<file path="src/rtl/urv_divide_iter.sv">
// Iterative restoring divider for the uRV execute stage (DIV/DIVU/REM/REMU).
// Resolves g_bits_per_cycle quotient bits per cycle and stalls X until the result is registered.
module urv_divide_iter #(
  parameter int unsigned g_width          = 32,
  parameter int unsigned g_bits_per_cycle = 1,
  parameter int unsigned g_early_out      = 1
) (
  input  logic               clk_i,
  input  logic               rst_i,
  input  logic               x_stall_i,
  input  logic               x_kill_i,
  output logic               x_stall_req_o,
  input  logic               d_valid_i,
  input  logic               d_is_divide_i,
  input  logic [2:0]         d_fun_i,
  input  logic [g_width-1:0] d_rs1_i,
  input  logic [g_width-1:0] d_rs2_i,
  output logic [g_width-1:0] x_rd_o
);

  localparam int unsigned NIter = g_width / g_bits_per_cycle;
  localparam int unsigned CntW  = (NIter > 1) ? $clog2(NIter) : 1;
  localparam logic [g_width-1:0] MinVal = {1'b1, {(g_width-1){1'b0}}};

  typedef enum logic [1:0] {StIdle, StIter, StFix, StDone} state_e;

  state_e              state_q, state_d;
  logic [CntW-1:0]     cnt_q, cnt_d;
  logic [g_width-1:0]  rem_q, rem_d;
  logic [g_width-1:0]  quo_q, quo_d;
  logic [g_width-1:0]  den_q, den_d;
  logic                neg_quo_q, neg_quo_d;
  logic                neg_rem_q, neg_rem_d;
  logic                is_rem_q, is_rem_d;
  logic [g_width-1:0]  x_rd_d;

  logic                start, is_signed, rs1_neg, rs2_neg, div_zero, overflow, special;
  logic [g_width-1:0]  rs1_abs, rs2_abs, quo_fix, rem_fix;
  logic                unused_fun;

  assign unused_fun = d_fun_i[2];

  assign start     = d_valid_i & d_is_divide_i & ~x_kill_i;
  assign is_signed = ~d_fun_i[0];
  assign rs1_neg   = is_signed & d_rs1_i[g_width-1];
  assign rs2_neg   = is_signed & d_rs2_i[g_width-1];
  assign rs1_abs   = rs1_neg ? -d_rs1_i : d_rs1_i;
  assign rs2_abs   = rs2_neg ? -d_rs2_i : d_rs2_i;
  assign div_zero  = (d_rs2_i == '0);
  assign overflow  = is_signed & (d_rs1_i == MinVal) & (d_rs2_i == '1);
  assign special   = div_zero | overflow;

  // Chained restoring steps; the remainder stays below the divisor so g_width bits suffice.
  logic [g_width-1:0] step_rem [0:g_bits_per_cycle];
  logic [g_width-1:0] step_quo [0:g_bits_per_cycle];
  logic [g_width:0]   step_sh  [0:g_bits_per_cycle-1];
  logic [g_width:0]   step_df  [0:g_bits_per_cycle-1];

  always_comb begin
    step_rem[0] = rem_q;
    step_quo[0] = quo_q;
    for (int i = 0; i < int'(g_bits_per_cycle); i++) begin
      step_sh[i]    = {step_rem[i], step_quo[i][g_width-1]};
      step_df[i]    = step_sh[i] - {1'b0, den_q};
      step_rem[i+1] = step_df[i][g_width] ? step_sh[i][g_width-1:0] : step_df[i][g_width-1:0];
      step_quo[i+1] = {step_quo[i][g_width-2:0], ~step_df[i][g_width]};
    end
  end

  assign quo_fix = neg_quo_q ? -quo_q : quo_q;
  assign rem_fix = neg_rem_q ? -rem_q : rem_q;

  always_ff @(posedge clk_i or posedge rst_i) begin
    if (rst_i) begin
      state_q <= StIdle;
    end else begin
      state_q <= state_d;
    end
  end

  always_comb begin
    state_d = state_q;
    if (x_kill_i) begin
      state_d = StIdle;
    end else begin
      unique case (state_q)
        StIdle: if (start) state_d = ((g_early_out != 0) && special) ? StFix : StIter;
        StIter: if (cnt_q == '0) state_d = StFix;
        StFix:  state_d = StDone;
        StDone: if (!x_stall_i) state_d = StIdle;
        default: state_d = StIdle;
      endcase
    end
  end

  always_comb begin
    x_stall_req_o = ~x_kill_i & (((state_q == StIdle) & start) |
                                 (state_q == StIter) | (state_q == StFix));
  end

  always_comb begin
    cnt_d     = cnt_q;
    rem_d     = rem_q;
    quo_d     = quo_q;
    den_d     = den_q;
    neg_quo_d = neg_quo_q;
    neg_rem_d = neg_rem_q;
    is_rem_d  = is_rem_q;
    x_rd_d    = x_rd_o;
    if (state_q == StIdle && start) begin
      cnt_d     = CntW'(NIter - 1);
      den_d     = rs2_abs;
      // Divide-by-zero keeps an all-ones quotient regardless of the dividend sign.
      neg_quo_d = (rs1_neg ^ rs2_neg) & ~div_zero;
      neg_rem_d = rs1_neg;
      is_rem_d  = d_fun_i[1];
      if ((g_early_out != 0) && special) begin
        quo_d = div_zero ? '1 : MinVal;
        rem_d = div_zero ? rs1_abs : '0;
      end else begin
        quo_d = rs1_abs;
        rem_d = '0;
      end
    end else if (state_q == StIter) begin
      rem_d = step_rem[g_bits_per_cycle];
      quo_d = step_quo[g_bits_per_cycle];
      if (cnt_q != '0) cnt_d = cnt_q - CntW'(1);
    end else if (state_q == StFix && !x_kill_i) begin
      x_rd_d = is_rem_q ? rem_fix : quo_fix;
    end
  end

  always_ff @(posedge clk_i or posedge rst_i) begin
    if (rst_i) begin
      cnt_q     <= '0;
      rem_q     <= '0;
      quo_q     <= '0;
      den_q     <= '0;
      neg_quo_q <= 1'b0;
      neg_rem_q <= 1'b0;
      is_rem_q  <= 1'b0;
      x_rd_o    <= '0;
    end else begin
      cnt_q     <= cnt_d;
      rem_q     <= rem_d;
      quo_q     <= quo_d;
      den_q     <= den_d;
      neg_quo_q <= neg_quo_d;
      neg_rem_q <= neg_rem_d;
      is_rem_q  <= is_rem_d;
      x_rd_o    <= x_rd_d;
    end
  end

endmodule

</file>
<file path="config.mk">
export PLATFORM = ihp-sg13g2
export DESIGN_NAME = urv_divide_iter
export DESIGN_NICKNAME = d
export VERILOG_FILES = /design/src/rtl/urv_divide_iter.sv
export SDC_FILE = /design/constraint.sdc
export NUM_CORES = 1
export LEC_CHECK = 0
export BUFFER_PORTS_ARGS = -buffer_cell sg13g2_buf_2
export CORE_MARGIN = 20
export CORE_UTILIZATION = 62
export DETAILED_ROUTE_END_ITERATION = 10
export PLACE_DENSITY_LB_ADDON = 0.15
export SYNTH_ARGS = -nofsm -noshare
export SYNTH_HDL_FRONTEND = slang
export SYNTH_SLANG_ARGS = --single-unit
export TNS_END_PERCENT = 30
</file>
<file path="constraint.sdc">
create_clock -name clk_i -period 4.15 [get_ports clk_i]
set_input_delay 0.415 -clock clk_i [delete_from_list [all_inputs] [get_ports clk_i]]
set_output_delay 0.415 -clock clk_i [all_outputs]
set_load 0.02 [all_outputs]
</file>
## Word-level counts from Yosys, hierarchy flattened

Cells that the tools add are included.

| storage, ports and cells | value |
|---|---|
| word-level logic and storage cells | 77 |
| input bits | 73 |
| register bits | 138 |

| operators by class | value |
|---|---|
| bitwise operators | 19 |
| reductions and logical operators | 12 |
| add/sub/neg operators | 6 |
| multiplexer cells | 23 |
| equality and inequality tests | 8 |

Operators by type and width:

| cell | count |
|---|---|
| 2-to-1 mux 32 bit | 13 |
| negation 32 bit | 4 |
| equality test 32 bit (second input constant) | 2 |
| subtractor 33 x 32 -> 33 bit | 1 |
| logical NOT 32 bit | 1 |
| 2-to-1 mux 31 bit | 1 |
| 2-to-1 mux 5 bit | 3 |
| 2-to-1 mux 2 bit | 5 |
| bitwise AND 1 bit | 9 |
| != test 3 bit (second input constant) | 3 |
| case mux 2 bit (4 select lines) | 1 |
| NOT 1 bit | 6 |
| AND reduction 3 bit | 2 |
| logical NOT 5 bit | 1 |
| nonzero test 5 bit | 1 |
| subtractor 5 x 1 -> 5 bit (second input constant) | 1 |
| equality test 2 bit (second input constant) | 2 |
| nonzero test 2 bit | 2 |
| bitwise OR 1 bit | 3 |
| equality test 2 x 1 -> 1 bit (second input constant) | 1 |
| logical AND 1 bit | 2 |
| logical NOT 2 bit | 1 |
| AND reduction 2 bit | 1 |
| logical NOT 1 bit | 1 |
| bitwise XOR 1 bit | 1 |

## Longest topological paths before layout

Gate-level depths: netlist (run 1).

| logic depth | value |
|---|---|
| depth in word-level cells | 8 |
| gate-level depth with buffers | 17 |
| gate-level depth less buffers | 12 |

## Worst setup path before layout (run 1)

No wires, ideal clock.

| path | value |
|---|---|
| path type | input -> register |
| start | in d_rs2_i[0] |
| end | reg rem_q[21] |
| stages | 16 |
| library setup time | 0.138 ns |
| path slack | 1.813 ns |
| required time | 4.012 ns |
| buffers on the path | 4 |
| data arrival time | 2.199 ns |
| cell sequence | buf_2 -> or4_1 -> nor4_2 -> and4_1 -> buf_2 -> nand4_1 -> nor4_2 -> nand3b_1 -> buf_1 -> or2_1 -> buf_2 -> o21ai_1 -> o21ai_1 -> inv_1 -> nand4_1 -> a221oi_1 |

| between the ends | value |
|---|---|
| cells in the longest elaborated chain, start to end | 5 |
| elaborated cells on any way between the ends | 7 |
| classes of those cells | 1 x eq/ne; 3 x mux; 2 x bitwise; 1 x reduce/logical |

RTL lines:

| item | line | RTL |
|---|---|---|
| start: declaration | 17 | `input logic [g_width-1:0] d_rs2_i,` |
| equality test 32 bit | 50 | `assign overflow = is_signed & (d_rs1_i == MinVal) & (d_rs2_i == '1);` |
| bitwise AND 1 bit | 50 |  |
| bitwise OR 1 bit | 51 | `assign special = div_zero \| overflow;` |
| 2-to-1 mux 32 bit (*) | 117 | `if ((g_early_out != 0) && special) begin` |
| 2-to-1 mux 32 bit (*) | 110 | `if (state_q == StIdle && start) begin` |
| end signal: assignment | 145 | `rem_q <= rem_d;` |
| end: declaration | 29 | `logic [g_width-1:0] rem_q, rem_d;` |

Every way passes the cells marked *; elsewhere a longest branch is shown, timed or not.
A chain may end at the register's enable or synchronous reset.

## Final worst setup path (run 1)

| path | value |
|---|---|
| start | reg quo_q[31] |
| end | reg rem_q[2] |

| between the ends | value |
|---|---|
| cells in the longest elaborated chain, start to end | 4 |

RTL lines:

| item | line | RTL |
|---|---|---|
| start: declaration | 30 | `logic [g_width-1:0] quo_q, quo_d;` |
| start signal: assignment | 146 | `quo_q <= quo_d;` |
| subtractor 33 x 32 -> 33 bit | 64 | `step_df[i] = step_sh[i] - {1'b0, den_q};` |
| 2-to-1 mux 32 bit | 65 | `step_rem[i+1] = step_df[i][g_width] ? step_sh[i][g_width-1:0] : step_df[i][g_width-1:0];` |
| 2-to-1 mux 32 bit | 124 | `end else if (state_q == StIter) begin` |
| 2-to-1 mux 32 bit | 110 |  |

Every way passes these cells. The select of a mux whose other input is x is not followed.

==> metrics.txt, run 1 <==
# TYPE chip_impl_metric gauge
chip_impl_metric{name="final.min_clock_period",unit="ns"} 3.07
chip_impl_info{name="synth-main-ff-cell",value="sg13g2_dfrbpq_1"} 1
chip_impl_metric{name="post-cts-setup-buffers",unit=""} 0
chip_impl_metric{name="detailroute.wirelength.metal4",unit="µm"} 1220
chip_impl_metric{name="netlist-cell-type-count",unit=""} 35
chip_impl_metric{name="slew_hr",unit="%"} 79.7
chip_impl_metric{name="grt_overflow",unit=""} 0
chip_impl_info{name="yosysMostFrequentCell",value="sg13g2_o21ai_1"} 1
chip_impl_metric{name="timing.final.hold_violations",unit=""} 0
chip_impl_metric{name="grt_pass1_vias",unit=""} 9911
chip_impl_metric{name="crit_share_post_route",unit="%"} 73.9
chip_impl_metric{name="drive_gt1_share",unit="%"} 10.4
chip_impl_metric{name="syn_inst",unit=""} 1462
chip_impl_metric{name="post-route-util",unit="%"} 70.2
chip_impl_metric{name="arrival",unit="ns"} 3.29
chip_impl_metric{name="worstPathMaxFanout",unit=""} 7
chip_impl_metric{name="clock-skew-final",unit="ns"} 0.00705
chip_impl_metric{name="drv_fanout",unit=""} 1
chip_impl_info{name="status",value="finished, violations left"} 1
chip_impl_metric{name="wirelength_metal2",unit="µm"} 19100
chip_impl_metric{name="totalNegativeSetupSlack",unit="ns"} 0
chip_impl_metric{name="final-max-slew-violation-count",unit=""} 0
chip_impl_info{name="clockRootBuffer",value="sg13g2_buf_8"} 1
chip_impl_metric{name="yosys_warnings",unit=""} 1
chip_impl_metric{name="drt_pass_1_iters",unit=""} 7
chip_impl_metric{name="synth_area_per_cell",unit="µm²"} 13.5
chip_impl_metric{name="worstPathRequired",unit="ns"} 4.37
chip_impl_info{name="setup.worst_path.class",value="reg2reg"} 1
chip_impl_metric{name="ctsResizeCount",unit=""} 0
chip_impl_info{name="crit_path_start_kind",value="flop"} 1
chip_impl_info{name="hold_path_startpoint",value="x_kill_i"} 1
chip_impl_info{name="netlist_top_cells_count",value="228 x sg13g2_o21ai_1, 167 x sg13g2_nand2_1, 138 x sg13g2_dfrbpq_1"} 1
chip_impl_metric{name="worstSkewPairLatency",unit="ns"} 0.37
chip_impl_metric{name="h-tree-depth",unit=""} 5
chip_impl_metric{name="tritoncts.num_buffers",unit=""} 49
chip_impl_metric{name="tightestPinTransition",unit="ns"} 0.510
chip_impl_metric{name="cts_hold_buf",unit=""} 0
chip_impl_metric{name="vias",unit=""} 9987
chip_impl_info{name="largest_family_of_logic_cells_by_synthesized_area",value="simple AND/OR/NAND/NOR gates"} 1
chip_impl_metric{name="setup_viol",unit=""} 0
chip_impl_info{name="cp_top_family",value="compound AO/OA/AOI/OAI gates"} 1
chip_impl_info{name="synth_top_cells_by_area",value="sg13g2_dfrbpq_1 34%, sg13g2_o21ai_1 10%, sg13g2_xnor2_1 8.8%"} 1
chip_impl_metric{name="synth-xor-area-share",unit="%"} 12.5
chip_impl_metric{name="grt_max_degree",unit=""} 17
chip_impl_metric{name="rows",unit=""} 46
chip_impl_metric{name="dr_wl_metal3",unit="µm"} 18400
chip_impl_metric{name="mappedNetlistArea",unit="mm²"} 0.0198
chip_impl_metric{name="routed_len_inst",unit="µm"} 24.1
chip_impl_info{name="critPathLaunch",value="quo_q[31]$_DFFE_PP0P_"} 1
chip_impl_metric{name="cts.clk_slew.worst_paths",unit="ns"} 0.03
chip_impl_metric{name="power_per_cell_area",unit="mW/mm²"} 325
chip_impl_info{name="failing_checks",value="fanout limit"} 1
chip_impl_info{name="rsz0062_at_grt",value="false"} 1
chip_impl_metric{name="placement.setup.worst_slack",unit="ns"} 1.09
chip_impl_metric{name="fmax",unit="MHz"} 326
chip_impl_info{name="cp-end-kind",value="flop"} 1
chip_impl_info{name="hold_path.class",value="in2reg"} 1
chip_impl_info{name="timing.critical_path.cells",value="nor2b_1 > a221oi_1 > o21ai_1 > a21o_1 > nand4_1 > a221oi_1 > a21o_1 > nand4_1 > or2_1 > buf_1 > buf_1 > nor2_1 > xnor2_1 > a221oi_1"} 1
chip_impl_info{name="synth_top_area_cell",value="sg13g2_dfrbpq_1"} 1
chip_impl_metric{name="floorplan.die_area",unit="mm²"} 0.0478
chip_impl_metric{name="numClockSinks",unit=""} 138
chip_impl_metric{name="floorplan.core_area",unit="mm²"} 0.0310
chip_impl_metric{name="slowest_delay",unit="ns"} 0.49
chip_impl_metric{name="fin_nets",unit=""} 1674
chip_impl_metric{name="track_usage",unit="%"} 10.7
chip_impl_metric{name="static_leakage",unit="nW"} 704
chip_impl_metric{name="die_w",unit="µm"} 219
chip_impl_metric{name="buffer_ports.inserted",unit=""} 104
chip_impl_metric{name="post-dp-hpwl",unit="µm"} 31500
chip_impl_metric{name="route.antenna.remaining_nets",unit=""} 0
chip_impl_metric{name="detail_route.drc_violations",unit=""} 0
chip_impl_metric{name="fp.dieH",unit="µm"} 219
chip_impl_metric{name="peakVddDrop",unit="mV"} 7.21
chip_impl_metric{name="routed_wirelength",unit="µm"} 38700
chip_impl_metric{name="drv.max_cap_violation_count",unit=""} 0
chip_impl_info{name="cp_dominant_cell_by_count",value="sg13g2_a221oi_1"} 1
chip_impl_metric{name="num_tap_cells",unit=""} 0
chip_impl_metric{name="ff_latch_count_synth",unit=""} 138
chip_impl_metric{name="synth_simple_gate_area_share",unit="%"} 25.1
chip_impl_metric{name="avgViaCountPerCell",unit=""} 6.21
chip_impl_metric{name="drt_iter0_markers",unit=""} 536
chip_impl_info{name="critical_path.reg2reg.startpoint",value="quo_q[31]$_DFFE_PP0P_"} 1
chip_impl_metric{name="synth-compound-area-share",unit="%"} 18.7
chip_impl_metric{name="num_io_pins",unit=""} 106
chip_impl_info{name="cp_slowest_cell",value="sg13g2_a221oi_1"} 1
chip_impl_metric{name="areaGrowthSynthToFinish",unit="%"} 9.81
chip_impl_metric{name="sequential_area_share_after_synthesis",unit="%"} 34.1
chip_impl_metric{name="antenna_found_initial",unit=""} 0
chip_impl_metric{name="wire_length_of_the_first_global_routing_pass",unit="µm"} 60800
chip_impl_metric{name="bufs_on_longest_clock_path",unit=""} 3
chip_impl_metric{name="diodes",unit=""} 0
chip_impl_metric{name="synth_top_area_share",unit="%"} 34.1
chip_impl_metric{name="fin_ws",unit="ns"} 1.08
chip_impl_metric{name="post_synthesis_mux_area_share",unit="%"} 0.458
chip_impl_metric{name="gp_congestion",unit=""} 0.529
chip_impl_info{name="cts_tree",value="done"} 1
chip_impl_metric{name="net_count_synth",unit=""} 1535
chip_impl_metric{name="initial_utilization",unit="%"} 63.9
chip_impl_metric{name="worst-path-buf-inv",unit=""} 2
-- registers in the layout, summed over array words and instances (netlist names) --
name / flops
state_q: 2
den_q: 32
neg_quo_q: 1
is_rem_q: 1
neg_rem_q: 1
cnt_q: 5
quo_q: 32
x_rd_o: 32
rem_q: 32
-- per-stage QoR --
stage          std cells  total power, mW  hold WS (ns)  area [µm²]
5_1_grt             1609             7.49         0.184       21700
3_3_place_gp        1550             5.33         0.273       20200
6_report            1609             7.06         0.194       21700
4_1_cts             1609             7.06         0.178       21700
3_5_place_dp        1550             5.40         0.275       20200
2_1_floorplan       1462             4.98         0.272       19800
-- cell usage in the layout (no fill, tap or decap), drive strengths merged, types with 17 or more instances in the layout --
cell and n:
nor2b 33, nor4 23, nand4 20, nor2 111
inv 76, buf 274, or2 17, xor2 50
a21oi 76, xnor2 120, nand2b 66, and2 18
a221oi 21, dfrbpq 138, a22oi 43, nor3 36
nand3 25, o21ai 228, nand2 167
-- per-layer routing --
metal   vias to the layer above  global-route usage [%]  part of all wire [%]
Metal1                     5341                       -                     -
Metal2                     4447                    25.0                    49
Metal3                      197                    18.6                    47
Metal4                        2                  0.0184                   3.2
Metal5                        -                       0                 0.021
-- path summary, 6_finish.rpt --
path                                          end  slack [ns]  cells past startpoint
min in group asynchronous   quo_q[22]$_DFFE_PP0P_        0.41                      2
min reg2reg                x_rd_o[17]$_DFFE_PP0P_        0.28                      2
max reg2reg                  rem_q[2]$_DFFE_PP0P_        1.08                     14
max                          rem_q[2]$_DFFE_PP0P_        1.08                     14
min                        state_q[1]$_DFFE_PP0P_        0.19                      2
max in group asynchronous    den_q[7]$_DFFE_PP0P_        2.70                      6
-- cell type report --
class | count | area (µm²)
Timing Repair Buffer | 225 | 1820
Multi-Input combinational cell | 1121 | 11200
Inverter | 66 | 365
Clock inverter | 10 | 54.4
Fill cell | 1544 | 9220
Sequential cell | 138 | 6760
Clock buffer | 49 | 1500
-- cell families after synthesis --
family                 count (synthesis)
AND/OR/NAND/NOR                      564
AO/OA/AOI/OAI                        382
buffers and inverters                203
flip-flops                           138
multiplexers                           5
XOR/XNOR                             170
-- report_power, final --
part	internal [mW]	switching, mW
registers	2.52	0.399
clock network	1.15	0.480
logic	1.10	1.41
Power figures use the tool's default switching activity.
==> run 2, diff against run 1 <==
ABC_AREA = 1   (was unset)
CORE_UTILIZATION = 56   (was 62)
clock period = 2.75 ns   (was 4.15 ns; I/O delays follow)
==> metrics.txt, run 2 <==
# TYPE chip_impl_metric gauge
chip_impl_metric{name="wire_length_of_the_first_global_routing_pass",unit="µm"} 82800
chip_impl_metric{name="design_power_total",unit="mW"} 16.1
chip_impl_info{name="crit_path_start_kind",value="flop"} 1
chip_impl_metric{name="net_count_synth",unit=""} 1587
chip_impl_metric{name="grt_overflow",unit=""} 0
chip_impl_metric{name="yosys_warnings",unit=""} 1
chip_impl_metric{name="tightestPinTransition",unit="ns"} 0.508
chip_impl_metric{name="fp.dieH",unit="µm"} 228
chip_impl_metric{name="die_w",unit="µm"} 228
chip_impl_metric{name="final.min_clock_period",unit="ns"} 3.68
chip_impl_metric{name="avgViaCountPerCell",unit=""} 6.08
chip_impl_metric{name="peakVddDrop",unit="mV"} 21.7
chip_impl_info{name="status",value="finished, violations left"} 1
chip_impl_metric{name="fillCellCount",unit=""} 1427
chip_impl_metric{name="post-route-util",unit="%"} 78.0
chip_impl_metric{name="syn_inst",unit=""} 1514
chip_impl_metric{name="mappedNetlistArea",unit="mm²"} 0.0198
chip_impl_metric{name="diodes",unit=""} 0
chip_impl_metric{name="worstPathMaxFanout",unit=""} 6
chip_impl_metric{name="floorplan.core_area",unit="mm²"} 0.0341
chip_impl_metric{name="static_leakage",unit="nW"} 686
chip_impl_metric{name="cts.clk_slew.worst_paths",unit="ns"} 0.02
chip_impl_info{name="hold_path.class",value="in2reg"} 1
chip_impl_metric{name="routed_len_inst",unit="µm"} 25.6
chip_impl_metric{name="track_usage",unit="%"} 13.7
chip_impl_info{name="cp_slowest_cell",value="sg13g2_dfrbpq_2"} 1
chip_impl_metric{name="rows",unit=""} 48
chip_impl_metric{name="worstSkewPairLatency",unit="ns"} 0.37
chip_impl_metric{name="drt_iter0_markers",unit=""} 1020
chip_impl_metric{name="totalNegativeSetupSlack",unit="ns"} -41.58
chip_impl_metric{name="vias",unit=""} 13404
chip_impl_metric{name="floorplan.die_area",unit="mm²"} 0.0519
chip_impl_metric{name="tritoncts.num_buffers",unit=""} 49
chip_impl_info{name="cp_dominant_cell_by_count",value="sg13g2_nand2_2"} 1
chip_impl_info{name="synth_top_area_cell",value="sg13g2_dfrbpq_1"} 1
chip_impl_metric{name="slew_hr",unit="%"} 79.8
chip_impl_info{name="synth_top_cells_by_area",value="sg13g2_dfrbpq_1 34%, sg13g2_nand2_1 10%, sg13g2_a21oi_1 6.6%"} 1
chip_impl_info{name="setup.worst_path.class",value="reg2reg"} 1
chip_impl_metric{name="final-seq-area",unit="mm²"} 0.00677
chip_impl_metric{name="arrival",unit="ns"} 3.92
chip_impl_metric{name="detail_route.drc_violations",unit=""} 0
chip_impl_metric{name="cts_hold_buf",unit=""} 0
chip_impl_metric{name="fmax",unit="MHz"} 272
chip_impl_metric{name="power_per_cell_area",unit="mW/mm²"} 605
chip_impl_metric{name="post-dp-hpwl",unit="µm"} 36400
chip_impl_metric{name="timing.final.hold_violations",unit=""} 0
chip_impl_metric{name="grt_max_degree",unit=""} 17
chip_impl_metric{name="sequential_area_share_after_synthesis",unit="%"} 34.2
chip_impl_metric{name="buffer_ports.inserted",unit=""} 104
chip_impl_metric{name="numClockSinks",unit=""} 138
chip_impl_info{name="cts_tree",value="done"} 1
chip_impl_metric{name="antenna_found_initial",unit=""} 0
chip_impl_info{name="cp-end-kind",value="flop"} 1
chip_impl_metric{name="areaGrowthSynthToFinish",unit="%"} 34.3
chip_impl_metric{name="gp_congestion",unit=""} 0.542
chip_impl_metric{name="clock-skew-final",unit="ns"} 0.00798
chip_impl_metric{name="num_tap_cells",unit=""} 0
chip_impl_info{name="layout_commonest_cell",value="sg13g2_buf_1"} 1
chip_impl_metric{name="crit_share_post_route",unit="%"} 134
chip_impl_metric{name="synth_top_area_share",unit="%"} 34.2
chip_impl_metric{name="fin_ws",unit="ns"} -0.930
chip_impl_metric{name="ff_latch_count_synth",unit=""} 138
chip_impl_metric{name="fin_nets",unit=""} 2268
chip_impl_metric{name="worstPathRequired",unit="ns"} 2.99
chip_impl_metric{name="initial_utilization",unit="%"} 58.0
chip_impl_metric{name="routed_wirelength",unit="µm"} 56300
chip_impl_info{name="synth-main-ff-cell",value="sg13g2_dfrbpq_1"} 1
chip_impl_metric{name="bufs_on_longest_clock_path",unit=""} 3
chip_impl_metric{name="drv_fanout",unit=""} 1
chip_impl_info{name="yosysMostFrequentCell",value="sg13g2_nand2_1"} 1
chip_impl_metric{name="drive_gt1_share",unit="%"} 21.1
chip_impl_metric{name="grt_pass1_vias",unit=""} 12528
chip_impl_metric{name="num_io_pins",unit=""} 106
chip_impl_info{name="clockRootBuffer",value="sg13g2_buf_8"} 1
chip_impl_metric{name="netlist-cell-type-count",unit=""} 36
chip_impl_metric{name="route.antenna.remaining_nets",unit=""} 0
chip_impl_metric{name="multiInputGateArea",unit="mm²"} 0.0112
chip_impl_metric{name="setup_viol",unit=""} 74
chip_impl_metric{name="synth_area_per_cell",unit="µm²"} 13.1
chip_impl_metric{name="slowest_delay",unit="ns"} 0.19
chip_impl_info{name="netlist_top_cells_count",value="272 x sg13g2_nand2_1, 143 x sg13g2_a21oi_1, 138 x sg13g2_dfrbpq_1"} 1
chip_impl_info{name="failing_checks",value="fanout limit, setup timing"} 1
chip_impl_info{name="final_cell_mix",value="553 x sg13g2_buf_1, 192 x sg13g2_nand2_1, 134 x sg13g2_buf_2, 133 x sg13g2_dfrbpq_1, 131 x sg13g2_nand3_1"} 1
chip_impl_info{name="rsz0062_at_grt",value="true"} 1
chip_impl_metric{name="drv.max_cap_violation_count",unit=""} 0
chip_impl_metric{name="final-max-slew-violation-count",unit=""} 0
chip_impl_metric{name="h-tree-depth",unit=""} 5
chip_impl_metric{name="drt_pass_1_iters",unit=""} 5
==> run 2: cell count changes in the layout (fill, tap and decap cells not counted), moves of 54 or more <==
cell,previous run,this run
sg13g2_buf_1,121,553
sg13g2_inv_1,73,130
sg13g2_nand2_2,0,89
sg13g2_nand3_1,25,131
sg13g2_o21ai_1,228,105
sg13g2_xnor2_1,120,66
==> run 2: final cells by class <==
class	count	area share, %
Inverter	163	3.75
Multi-Input combinational cell	1122	42.1
Clock buffer	49	5.67
Sequential cell	138	25.5
Timing Repair Buffer	721	22.8
Clock inverter	10	0.205
==> run 2: timing repair <==
item	4_1_cts	5_1_grt
gates cloned	0	0
endpoints found under the setup margin	73	81
pin swaps	56	34
endpoints found under the hold margin	0	0
setup buffers	247	62
gates resized for setup	73	79
==> run 2: critical path, delay by kind of cell, from the launching register on <==
kind	cells	cell delay (ns)
AND/OR/NAND/NOR	37	2.92
AO/OA/AOI/OAI	2	0.13
buffers and inverters	4	0.31
flip-flops	1	0.19
==> run 2: path summary, 6_finish.rpt <==
path	start	end	slack, ns	depth (start not counted)
worst max register to register	rem_q[0]$_DFFE_PP0P_	rem_q[0]$_DFFE_PP0P_	-0.93	43
worst min-delay path	d_fun_i[1]	is_rem_q$_DFFE_PP0P_	0.09	3
worst max-delay path	rem_q[0]$_DFFE_PP0P_	rem_q[0]$_DFFE_PP0P_	-0.93	43
worst min register to register	x_rd_o[29]$_DFFE_PP0P_	x_rd_o[29]$_DFFE_PP0P_	0.29	2
max in group asynchronous	rst_i	x_rd_o[8]$_DFFE_PP0P_	1.70	5
min in group asynchronous	rst_i	rem_q[17]$_DFFE_PP0P_	0.49	3
==> run 2: routing by layer <==
metal	vias to the layer above	wire [µm]	track usage, %
Metal5	-	114	0
Metal2	5983	25600	32.5
Metal3	881	24500	21.5
Metal4	25	6050	2.34
Metal1	6515	-	-
==> run 2: stage by stage <==
stage	setup WS, ns	cell area (µm²)	cells	hold slack [ns]
6_report	-0.930	26500	2203	0.0896
5_1_grt	-1.14	26500	2203	0.0624
4_1_cts	-0.363	26100	2192	0.0526
3_5_place_dp	-0.745	22400	1892	0.290
3_3_place_gp	-0.578	22400	1892	0.289
2_1_floorplan	-0.315	20000	1514	0.271
==> run 2: cell families after synthesis <==
family / count (synthesis) / share of synthesized area [%]
flip-flops: 138 / 34.2
multiplexers: 11 / 1.01
AND/OR/NAND/NOR: 676 / 29.0
XOR/XNOR: 92 / 6.76
AO/OA/AOI/OAI: 343 / 17.2
buffers and inverters: 254 / 11.8
==> run 2: power breakdown <==
| part | switching, mW | internal (mW) |
|---|---|---|
| combinational | 4.89 | 4.01 |
| clock | 0.744 | 1.73 |
| sequential | 0.642 | 4.05 |
| total | 6.28 | 9.79 |
